**src/rtl/sop_block_accumulator.sv**
```systemverilog
// -----------------------------------------------------------------------------
// sop_block_accumulator
//
// Purpose:
//   Sits downstream of the sum-of-products stage. It accepts one unsigned
//   SUM_IN sample per input transfer and adds exactly N = 2**DEPTH_LOG2
//   samples into a block total. The total is presented on a registered
//   valid/ready output port. The producer is back-pressured only when a
//   finished block cannot be handed to the output register.
//
// Configuration macro:
//   SOP_ACC_AVG_EN - when defined, ACC_OUT carries the block mean
//                    (total >> DEPTH_LOG2, truncating, zero-extended).
//                    When undefined, ACC_OUT carries the full block total.
//
// Ports:
//   clk         in   1                      rising-edge clock
//   rst         in   1                      synchronous active-high reset
//   SUM_IN      in   WIDTH+2                unsigned input sample
//   IN_VALID    in   1                      SUM_IN is valid this cycle
//   IN_READY    out  1                      block accepts a sample this cycle
//   ACC_OUT     out  WIDTH+2+DEPTH_LOG2     registered block result
//   OUT_VALID   out  1                      ACC_OUT holds an unconsumed result
//   OUT_READY   in   1                      consumer takes ACC_OUT this cycle
//   SAMPLE_CNT  out  DEPTH_LOG2             samples accepted in current block
//   o_dbg_state out  1                      FSM state (0 = ACCUM, 1 = STALL)
//
// Handshake semantics (both ports):
//   A transfer happens on a rising edge where valid && ready are both 1.
//   Valid never waits on ready. IN_READY is decoded from the state register
//   only, so it has no combinational path from OUT_READY.
// -----------------------------------------------------------------------------
module sop_block_accumulator #(
  parameter int WIDTH      = 4,
  parameter int DEPTH_LOG2 = 2
) (
  input  logic                           clk,
  input  logic                           rst,
  input  logic [WIDTH+1:0]               SUM_IN,
  input  logic                           IN_VALID,
  output logic                           IN_READY,
  output logic [WIDTH+2+DEPTH_LOG2-1:0]  ACC_OUT,
  output logic                           OUT_VALID,
  input  logic                           OUT_READY,
  output logic [DEPTH_LOG2-1:0]          SAMPLE_CNT,
  output logic                           o_dbg_state
);

  localparam int AW = WIDTH + 2 + DEPTH_LOG2;
  localparam int N  = 1 << DEPTH_LOG2;

  typedef enum logic {
    ST_ACCUM = 1'b0,
    ST_STALL = 1'b1
  } state_t;

  state_t                r_state;
  state_t                w_state_nxt;
  logic [AW-1:0]         r_acc;
  logic [AW-1:0]         w_acc_nxt;
  logic [DEPTH_LOG2-1:0] r_cnt;
  logic [DEPTH_LOG2-1:0] w_cnt_nxt;
  logic [AW-1:0]         r_out;
  logic [AW-1:0]         w_out_nxt;
  logic                  r_out_valid;
  logic                  w_out_valid_nxt;

  logic                  w_in_fire;
  logic                  w_out_fire;
  logic                  w_last;
  logic [AW-1:0]         w_total;

  // Value written into ACC_OUT; acc itself always keeps the full total.
  function automatic logic [AW-1:0] f_shape(input logic [AW-1:0] t);
`ifdef SOP_ACC_AVG_EN
    return t >> DEPTH_LOG2;
`else
    return t;
`endif
  endfunction

  assign w_in_fire  = IN_VALID && (r_state == ST_ACCUM);
  assign w_out_fire = r_out_valid && OUT_READY;
  assign w_last     = (r_cnt == DEPTH_LOG2'(N - 1));
  // Zero-extended add; the accumulator is wide enough that it cannot wrap.
  assign w_total    = r_acc + AW'(SUM_IN);

  always_comb begin
    w_state_nxt     = r_state;
    w_acc_nxt       = r_acc;
    w_cnt_nxt       = r_cnt;
    w_out_nxt       = r_out;
    w_out_valid_nxt = r_out_valid;

    case (r_state)
      ST_ACCUM: begin
        // Consumer drained the register; a completing block below may refill it.
        if (w_out_fire) begin
          w_out_valid_nxt = 1'b0;
        end
        if (w_in_fire) begin
          if (!w_last) begin
            w_acc_nxt = w_total;
            w_cnt_nxt = r_cnt + DEPTH_LOG2'(1);
          end else if (!r_out_valid || w_out_fire) begin
            // Output register is free this edge: hand off with no bubble.
            w_out_nxt       = f_shape(w_total);
            w_out_valid_nxt = 1'b1;
            w_acc_nxt       = '0;
            w_cnt_nxt       = '0;
          end else begin
            // Hold the finished total in acc until the consumer takes ACC_OUT.
            w_acc_nxt   = w_total;
            w_cnt_nxt   = '0;
            w_state_nxt = ST_STALL;
          end
        end
      end
      ST_STALL: begin
        if (w_out_fire) begin
          w_out_nxt       = f_shape(r_acc);
          w_out_valid_nxt = 1'b1;
          w_acc_nxt       = '0;
          w_state_nxt     = ST_ACCUM;
        end
      end
      default: begin
        w_state_nxt = ST_ACCUM;
      end
    endcase
  end

  always_ff @(posedge clk) begin
    if (rst) begin
      r_state     <= ST_ACCUM;
      r_acc       <= '0;
      r_cnt       <= '0;
      r_out       <= '0;
      r_out_valid <= 1'b0;
    end else begin
      r_state     <= w_state_nxt;
      r_acc       <= w_acc_nxt;
      r_cnt       <= w_cnt_nxt;
      r_out       <= w_out_nxt;
      r_out_valid <= w_out_valid_nxt;
    end
  end

  assign IN_READY    = (r_state == ST_ACCUM);
  assign ACC_OUT     = r_out;
  assign OUT_VALID   = r_out_valid;
  assign SAMPLE_CNT  = r_cnt;
  assign o_dbg_state = r_state;

endmodule

```
**config.mk**
```make
export PLATFORM = ihp-sg13g2
export DESIGN_NAME = sop_block_accumulator
export DESIGN_NICKNAME = d
export VERILOG_FILES = /design/src/rtl/sop_block_accumulator.sv
export SDC_FILE = /design/constraint.sdc
export NUM_CORES = 1
export LEC_CHECK = 0
export ABC_AREA = 0
export BUFFER_PORTS_ARGS = -buffer_cell sg13g2_buf_1
export CAP_MARGIN = 20
export CORE_MARGIN = 20
export CORE_UTILIZATION = 40
export DETAILED_ROUTE_END_ITERATION = 8
export GPL_TIMING_DRIVEN = 0
export PLACE_DENSITY = 0.68
export SLEW_MARGIN = 10
export SYNTH_ARGS = -nofsm -noshare
export SYNTH_HDL_FRONTEND = slang
export SYNTH_SLANG_ARGS = --single-unit
```
**constraint.sdc**
```tcl
create_clock -name clk -period 1.4 [get_ports clk]
set_input_delay 0.28 -clock clk [delete_from_list [all_inputs] [get_ports clk]]
set_output_delay 0.28 -clock clk [all_outputs]
set_load 0.1 [all_outputs]
```
==> results of run 1 <==
==> registers in the layout (all words and copies together), names as in the netlist <==
register and count:
ACC_OUT 8, r_acc 8, SAMPLE_CNT 2, OUT_VALID 1, o_dbg_state 1
==> routing by layer <==
layer,up-vias,global-route usage
Metal3,28,0.08119
Metal1,701,-
Metal4,0,0.001712
Metal2,610,0.1134
Metal5,-,0
==> area by class of cell <==
type | count | area (sq um) | area share
repair buffers | 38 | 290.3 | 0.09816
tie cells | 20 | 145.2 | 0.04908
multi-input cells | 132 | 1350 | 0.4564
plain buffers | 6 | 76.20 | 0.02577
inverters | 7 | 39.92 | 0.01350
clock buffers | 5 | 72.58 | 0.02454
flip-flops and latches | 20 | 983.4 | 0.3325
==> path summary, 6_finish.rpt <==
path                            startpoint  slack, ns           to  cells after the start
worst max-delay path             SUM_IN[1]      0.004     r_acc[5]                      9
worst min-delay path             OUT_READY       0.31  o_dbg_state                      2
worst max register to register    r_acc[1]       0.01     r_acc[5]                      8
worst min register to register  ACC_OUT[7]       0.34   ACC_OUT[7]                      2
==> worst max-delay path, stage by stage <==
cell and delay, ns:
buf_1 0.10, a22oi_1 0.19, nor2_2 0.08, a221oi_1 0.23
buf_1 0.12, a21oi_1 0.08, xnor2_1 0.16, or4_1 0.18
nand3_1 0.04
==> power breakdown <==
part | total (W) | switching [W] | internal [W]
Clock | 0.000257 | 0.000126 | 0.000131
Combinational | 0.000222 | 0.000140 | 0.0000828
Sequential | 0.000828 | 0.0000197 | 0.000808
==> repair_timing <==
action | CTS | global route
setup endpoints to repair | 5 | 13
gates resized for setup | 2 | 13
pin swaps | 2 | 9
setup buffers | 1 | 11
==> per-stage QoR <==
step | total power [W] | setup WS, ns | std cells | hold slack (ns)
after floorplan | 0.0009898 | 0.04083 | 185 | 0.3090
after global placement | 0.001033 | -0.2161 | 206 | 0.3201
after detailed placement | 0.001037 | -0.2113 | 212 | 0.3200
after CTS | 0.001296 | -0.03293 | 218 | 0.2980
after global routing | 0.001364 | -0.06957 | 228 | 0.2998
final | 0.001307 | 0.004069 | 228 | 0.3071
==> synthesized netlist by cell type <==
library cell,instances
a22oi_1,4
dfrbpq_1,20
nor2_2,1
a221oi_1,3
xnor2_1,8
inv_1,7
nand2_1,12
nand3_1,7
nor2b_1,12
nand2b_1,1
o21ai_1,17
mux2_1,1
a21oi_2,2
a21o_1,3
or2_1,1
nor2_1,22
nand4_1,6
a21oi_1,15
nor4_1,3
nor3_1,3
tiehi,1
buf_1,4
buf_8,2
and2_1,1
xor2_1,5
or4_1,1
nand3b_1,4
==> cell families (layout without fill, tap and decap cells) <==
family	after synthesis	count (layout)	share of synthesized area
and+or+nand+nor	74	74	0.2699
AOI/OAI and AO/OA	44	44	0.1851
DFF	20	20	0.4082
xor gates and xnor gates	13	13	0.07861
buffers and inverters	13	56	0.04762
other	1	20	0.003024
muxes	1	1	0.007559
==> out/metrics.cfg, run 1 <==
[finish]
final_area_sq_mm = 0.002957
fin_util = 0.5329
drive_above_1_share = 0.1272
layout_commonest_cell = buf_1
n_fill_cell = 332
mostFrequentLayoutCells = buf_1, tiehi, nor2_1
layout.nets = 240
antennaDiodeCount = 0
syn2layout_area_growth_pct = 23.20

[detailed_routing]
ant_nets = 0
drt-pass1-iter-count = 4
wl_per_cell_um = 20.79
wl_metal3_um = 2160
vias = 1339
drt_wl_total_um = 4741
dr.max_layer_used = Metal4
wl_metal4_um = 196
drt-initial-drc-count = 63
wl_metal2_um = 2385
avgViaCountPerCell = 5.873
drc = 0

[setup_path]
critical_path_class = input pin to register
cp_max_fo = 5
crit_path_end_kind = register
required_ns = 1.47
worst_ep_arrival_time_ns = 1.47
worstSetupStartpointType = input pin

[min_path]
hp-class = input pin to register

[sta]
worst_pin_slew_ns = 0.4223
post-route-period-util = 0.9971
slew_headroom = 0.8316
fin_crit_ns = 1.396
hold_viol = 0
fmax_ghz = 0.7164
report.final.slew_viol_count = 0
drv_fanout = 0
setup_viol = 0
finalSetupTns_ns = 0
rsz0062_at_grt = true
finClkSkew_ns = 0.003009

[global_routing]
grt_usage = 0.04805
grt_pass1_vias = 1320
grt_start_max_net_pins = 9
grt_overflow_total = 0
grt_antenna_before_repair = 0
grt_pass1_wl_um = 7516

[die]
fp.dieW_um = 117.5
dieArea_sq_mm = 0.01380
rows = 19
coreArea_sq_mm = 0.005550
io_pins = 23
die_y_um = 117.5
start_util = 0.4325
tap_cells = 0

[clock_network]
ctsHoldBuffers = 0
ctsLongestPathBuffers = 2
numClockSinks = 20
insertion_delay_ns = 0.19
cts_made_buffers = 5
clkTransAtPathRegs_ns = 0.04
root_buffer = buf_4
cts_tree = built
cts-htree-levels = 2

[placement]
placed_cell_area_sq_mm = 0.002740
place_congestion = 0.5114
dp_hpwl_um = 3450
portBuffers = 21

[synth]
synth.avg_cell_area_sq_um = 14.46
synthTopCellsByArea = dfrbpq_1, nor2_1, o21ai_1
synth_cells = 166
synth_top_cell_by_area = dfrbpq_1
yosys_warnings = 1
ys_ff_latch = 20
ys_types = 27
netlist_area_sq_mm = 0.002400
synth_top_cell_area_share = 0.4082
ys_seq_area_frac = 0.4082

[status]
status = completed

[power_and_ir_drop]
vdd_drop_max_v = 0.004901
power_density_mw_per_mm2 = 442.0
power_leakage_nw = 172.5

[run]
max_cap_viol_count = 0

No activity file was read; power rests on OpenSTA's default activity.
==> inputs of run 2 (changes only) <==
--- a/config.mk
+++ b/config.mk
@@ -13,6 +13,7 @@
 export DETAILED_ROUTE_END_ITERATION = 8
 export GPL_TIMING_DRIVEN = 0
 export PLACE_DENSITY = 0.68
+export RECOVER_POWER = 25
 export SLEW_MARGIN = 10
 export SYNTH_ARGS = -nofsm -noshare
 export SYNTH_HDL_FRONTEND = slang
==> run 2 against run 1 <==
Die area stayed put. Combinational power is essentially flat. Critical endpoint unchanged. Sequential share of layout area barely moved. Highest routed layer unchanged. Clock-buffer cell count is the same. Via count fell by 0.30%. Largest power group unchanged.
==> out/metrics.cfg, run 2 (synthesis results as in run 1) <==
[power_and_ir_drop]
vdd_drop_max_v = 0.004890
power_density_mw_per_mm2 = 442.1
power_leakage_nw = 172.4
switching_share = 0.2177
internal_power_w = 0.001022
totalPowerFinal_w = 0.001307
seq_power_share = 0.634
p_comb_frac = 0.170
power_frac_clock = 0.196
switchingPower_w = 0.0002844

[die]
start_util = 0.4325
tap_cells = 0
io_pins = 23
fp.dieW_um = 117.5
dieArea_sq_mm = 0.01380
die_y_um = 117.5
coreArea_sq_mm = 0.005550
rows = 19

[setup_path]
required_ns = 1.47
worst-r2r-cell-count = 8
worst_path_most_repeated_cell = buf_1
worst_ep_arrival_time_ns = 1.47
r2r_slack_ns = 0.01
path_depth = 9
critPathMaxStageDelay_ns = 0.23
critical_path_class = input pin to register
reg2reg_from = r_acc[1]
critPathLaunch = SUM_IN[1]
cp_max_fo = 5
worstSetupStartpointType = input pin
cp_num_buf_inv = 2
cp_cell_sequence = buf_1 -> a22oi_1 -> nor2_2 -> a221oi_1 -> buf_1 -> a21oi_1 -> xnor2_1 -> or4_1 -> nand3_1
crit_end = r_acc[5]
cp_top_family = compound AO/OA/AOI/OAI gates
crit_path_end_kind = register
r2r-end = r_acc[5]
critical_path.slowest_cell = a221oi_1

[clock_network]
clkTransAtPathRegs_ns = 0.04
ctsLongestPathBuffers = 2
root_buffer = buf_4
numClockSinks = 20
insertion_delay_ns = 0.19
cts-htree-levels = 2
cts_made_buffers = 5
cts_tree = built

[run]
max_cap_viol_count = 0

[finish]
antennaDiodeCount = 0
drive_above_1_share = 0.1228
mostFrequentLayoutCells = buf_1, tiehi, nor2_1
layout.nets = 240
fin_util = 0.5325
syn2layout_area_growth_pct = 23.13
layout_commonest_cell = buf_1

[placement]
portBuffers = 21
place_congestion = 0.5114
dp_hpwl_um = 3450

[detailed_routing]
wl_per_cell_um = 20.78
drt-pass1-iter-count = 4
drt_wl_total_um = 4738
avgViaCountPerCell = 5.855
vias = 1335
drt-initial-drc-count = 45
ant_nets = 0
drc = 0

[status]
status = completed

[sta]
setup_viol = 0
post-route-period-util = 0.9976
finClkSkew_ns = 0.003035
slew_headroom = 0.8316
rsz0062_at_grt = true
hold_viol = 0
fin_crit_ns = 1.397
drv_fanout = 0
fmax_ghz = 0.7160
report.final.slew_viol_count = 0
worst_pin_slew_ns = 0.4223

[global_routing]
grt_pass1_vias = 1320
grt_overflow_total = 0
grt_pass1_wl_um = 7516
grt_antenna_before_repair = 0
grt_usage = 0.04805
grt_start_max_net_pins = 9

[min_path]
hp-class = input pin to register
worstHoldPathCells = 2

run 2: final cells by class:
class | instances | area (sq um)
clock buffers | 5 | 72.58
tie cells | 20 | 145.2
repair buffers | 38 | 288.5
flip-flops and latches | 20 | 983.4
fillers | 332 | 2595
inverters | 7 | 39.92
plain buffers | 6 | 76.20
multi-input cells | 132 | 1350
run 2: power groups by stage:
stage / registers [W] / logic (W) / clock network, W
4_1_cts: 0.000827 / 0.000203 / 0.000266
6_report: 0.000828 / 0.000222 / 0.000257
2_1_floorplan: 0.000864 / 0.000126 / 0
3_5_place_dp: 0.000836 / 0.000201 / 0
3_3_place_gp: 0.000835 / 0.000198 / 0
5_1_grt: 0.000830 / 0.000247 / 0.000288
run 2: per-stage QoR:
| step | TNS [ns] | setup slack (ns) | instance area [sq um] | std cells | hold WS, ns |
|---|---|---|---|---|---|
| final | 0 | 0.003403 | 2956 | 228 | 0.3076 |
| after global routing | -0.3414 | -0.06957 | 2956 | 228 | 0.2998 |
| after CTS | -0.03293 | -0.03293 | 2825 | 218 | 0.2980 |
| after detailed placement | -1.356 | -0.2113 | 2740 | 212 | 0.3200 |
| after global placement | -0.9654 | -0.2161 | 2696 | 206 | 0.3201 |
| after floorplan | 0 | 0.04083 | 2544 | 185 | 0.3090 |
run 2: per-layer routing:
| metal | share of wire | routed length (um) | GRT usage |
|---|---|---|---|
| Metal5 | 0 | 0 | 0 |
| Metal4 | 0.037 | 176 | 0.001712 |
| Metal3 | 0.45 | 2149 | 0.08119 |
| Metal2 | 0.51 | 2412 | 0.1134 |
run 2: repair_timing:
item | CTS | global route
hold buffers | 0 | 0
resized for setup | 2 | 13
setup buffers | 1 | 11
pin swaps | 2 | 9
endpoints found under the setup margin | 5 | 13
run 2: worst min-delay path by stage:
stage	startpoint	to	slack, ns
after floorplan	r_acc[4]	r_acc[4]	0.31
after global placement	ACC_OUT[0]	ACC_OUT[0]	0.32
after detailed placement	ACC_OUT[0]	ACC_OUT[0]	0.32
after CTS	OUT_READY	o_dbg_state	0.30
after global routing	OUT_READY	o_dbg_state	0.30
final	OUT_READY	o_dbg_state	0.31
==> inputs of run 3 (changes only) <==
--- a/config.mk
+++ b/config.mk
@@ -12,7 +12,7 @@
 export CORE_UTILIZATION = 40
 export DETAILED_ROUTE_END_ITERATION = 8
 export GPL_TIMING_DRIVEN = 0
-export PLACE_DENSITY = 0.68
+export PLACE_DENSITY = 0.66
 export RECOVER_POWER = 25
 export SLEW_MARGIN = 10
 export SYNTH_ARGS = -nofsm -noshare
==> constraint.sdc (replaced) <==
create_clock -name clk -period 1.5 [get_ports clk]
set_input_delay 0.3 -clock clk [delete_from_list [all_inputs] [get_ports clk]]
set_output_delay 0.3 -clock clk [all_outputs]
set_load 0.1 [all_outputs]
==> run 3 against run 2 <==
Global-route usage increased by 0.21 points. Die area unchanged. Core utilization is 1.6 points lower. Sequential power shrank 6.6%. Setup slack better by 0.092 ns. Clock power down 5%. Register-to-register slack improved by 0.10 ns. Worst hold slack improved by 0.020 ns. Via count down 3.7%. Critical path type unchanged.
==> out/metrics.cfg, run 3 (synthesis results as in run 1) <==
[sta]
report.final.slew_viol_count = 0
fin_crit_ns = 1.404
post-route-period-util = 0.9362
rsz0062_at_grt = false
drv_fanout = 0
fmax_ghz = 0.7121
finClkSkew_ns = 0.004626
fin_ws_ns = 0.09564
worst_pin_slew_ns = 0.4266
hold-worst-slack_ns = 0.3279
slew_headroom = 0.8299
hold_viol = 0
setup_viol = 0

[finish]
antennaDiodeCount = 0
mostFrequentLayoutCells = buf_1, tiehi, dfrbpq_1, nor2_1, o21ai_1
syn2layout_area_growth_pct = 19.35
instances_no_fill = 220
layout_commonest_cell = buf_1
drive_above_1_share = 0.09545
layout.nets = 232

[detailed_routing]
drt-initial-drc-count = 87
wl_metal2_um = 2453
wl_metal3_um = 2093
drc = 0
ant_nets = 0
wl_per_cell_um = 21.80
vias = 1286
avgViaCountPerCell = 5.845
wl_metal4_um = 250
drt-pass1-iter-count = 4
drt_wl_total_um = 4797

[setup_path]
r2r_slack_ns = 0.11
critPathMaxStageDelay_ns = 0.20
cp_cell_sequence = buf_1 -> a22oi_1 -> buf_1 -> nor4_1 -> nor4_2 -> a221oi_1 -> buf_2 -> o21ai_1 -> xor2_1 -> a21oi_1
cp_max_fo = 5
cp_num_buf_inv = 3
critical_path.slowest_cell = nor4_1
worst_path_most_repeated_cell = buf_1
crit_path_end_kind = register
required_ns = 1.57
worstSetupStartpointType = input pin
worst_ep_arrival_time_ns = 1.47
cp_top_family = compound AO/OA/AOI/OAI gates
critical_path_class = input pin to register

[global_routing]
grt_pass1_wl_um = 7718
grt_start_max_net_pins = 9
grt_antenna_before_repair = 0
grt_pass1_vias = 1276
grt_overflow_total = 0
grt_usage = 0.05019

[die]
rows = 19
start_util = 0.4325
die_y_um = 117.5
dieArea_sq_mm = 0.01380
io_pins = 23
fp.dieW_um = 117.5
tap_cells = 0
coreArea_sq_mm = 0.005550

[power_and_ir_drop]
power_leakage_nw = 178.1
switching_share = 0.2193
switchingPower_w = 0.0002663
vdd_drop_max_v = 0.003712
internal_power_w = 0.0009481
power_density_mw_per_mm2 = 424.0
p_comb_frac = 0.163
power_frac_clock = 0.201
seq_power_share = 0.636
totalPowerFinal_w = 0.001215

[status]
status = completed

[clock_network]
cts_tree = built
clkTransAtPathRegs_ns = 0.04
numClockSinks = 20
insertion_delay_ns = 0.19
cts-htree-levels = 2
root_buffer = buf_4
cts_made_buffers = 5
ctsHoldBuffers = 0
ctsLongestPathBuffers = 2

[placement]
place_congestion = 0.4732
post-place-ws_ns = -0.2162
dp_hpwl_um = 3732
portBuffers = 21
placed_cells = 212

[min_path]
hp-class = input pin to register

[run]
max_cap_viol_count = 0

[run 3: changes by cell type in the layout (fill, tap and decap cells not counted), moves of 2 or more]
cell    delta
buf_1      -6
nor4_1     +2
buf_2      -2
nor4_2     -2
[run 3: worst paths after layout]
check | startpoint | endpoint | cells past startpoint
setup reg to reg | r_acc[1] | ACC_OUT[7] | 9
hold / removal | OUT_READY | o_dbg_state | 2
hold reg to reg | ACC_OUT[6] | ACC_OUT[6] | 2
setup / recovery | SUM_IN[1] | ACC_OUT[7] | 10
[run 3: per-stage QoR]
stage / area (sq um) / util / TNS (ns)
after floorplan: 2538 / - / 0
after detailed placement: 2734 / 0.4926 / -1.432
after global routing: 2865 / 0.5162 / 0
final: 2865 / 0.5162 / 0
after CTS: 2827 / 0.5093 / 0
after global placement: 2691 / 0.4848 / -0.5787
[run 3: timing repair]
item,4_1_cts,5_1_grt
pin swaps,1,3
setup buffers,2,1
gates resized for setup,2,8
endpoints found under the setup margin,7,10
[run 3: layout make-up]
| class | instances | area (sq um) |
|---|---|---|
| inverters | 7 | 38.10 |
| plain buffers | 6 | 76.20 |
| multi-input cells | 132 | 1325 |
| fillers | 336 | 2685 |
| tie cells | 20 | 145.2 |
| flip-flops and latches | 20 | 981.6 |
| clock buffers | 5 | 72.58 |
| repair buffers | 30 | 226.8 |
[run 3: routing by layer]
layer,share of wire,GRT usage,up-vias
Metal4,0.052,0.003425,0
Metal2,0.51,0.1298,567
Metal3,0.44,0.07500,35
Metal1,-,-,684
Metal5,0,0,-
[run 3: power by group through the flow]
stage / Combinational [W] / Clock [W] / Sequential (W)
2_1_floorplan: 0.000117 / 0 / 0.000806
3_3_place_gp: 0.000183 / 0 / 0.000778
3_5_place_dp: 0.000189 / 0 / 0.000780
4_1_cts: 0.000192 / 0.000252 / 0.000771
5_1_grt: 0.000219 / 0.000270 / 0.000775
6_report: 0.000198 / 0.000244 / 0.000773
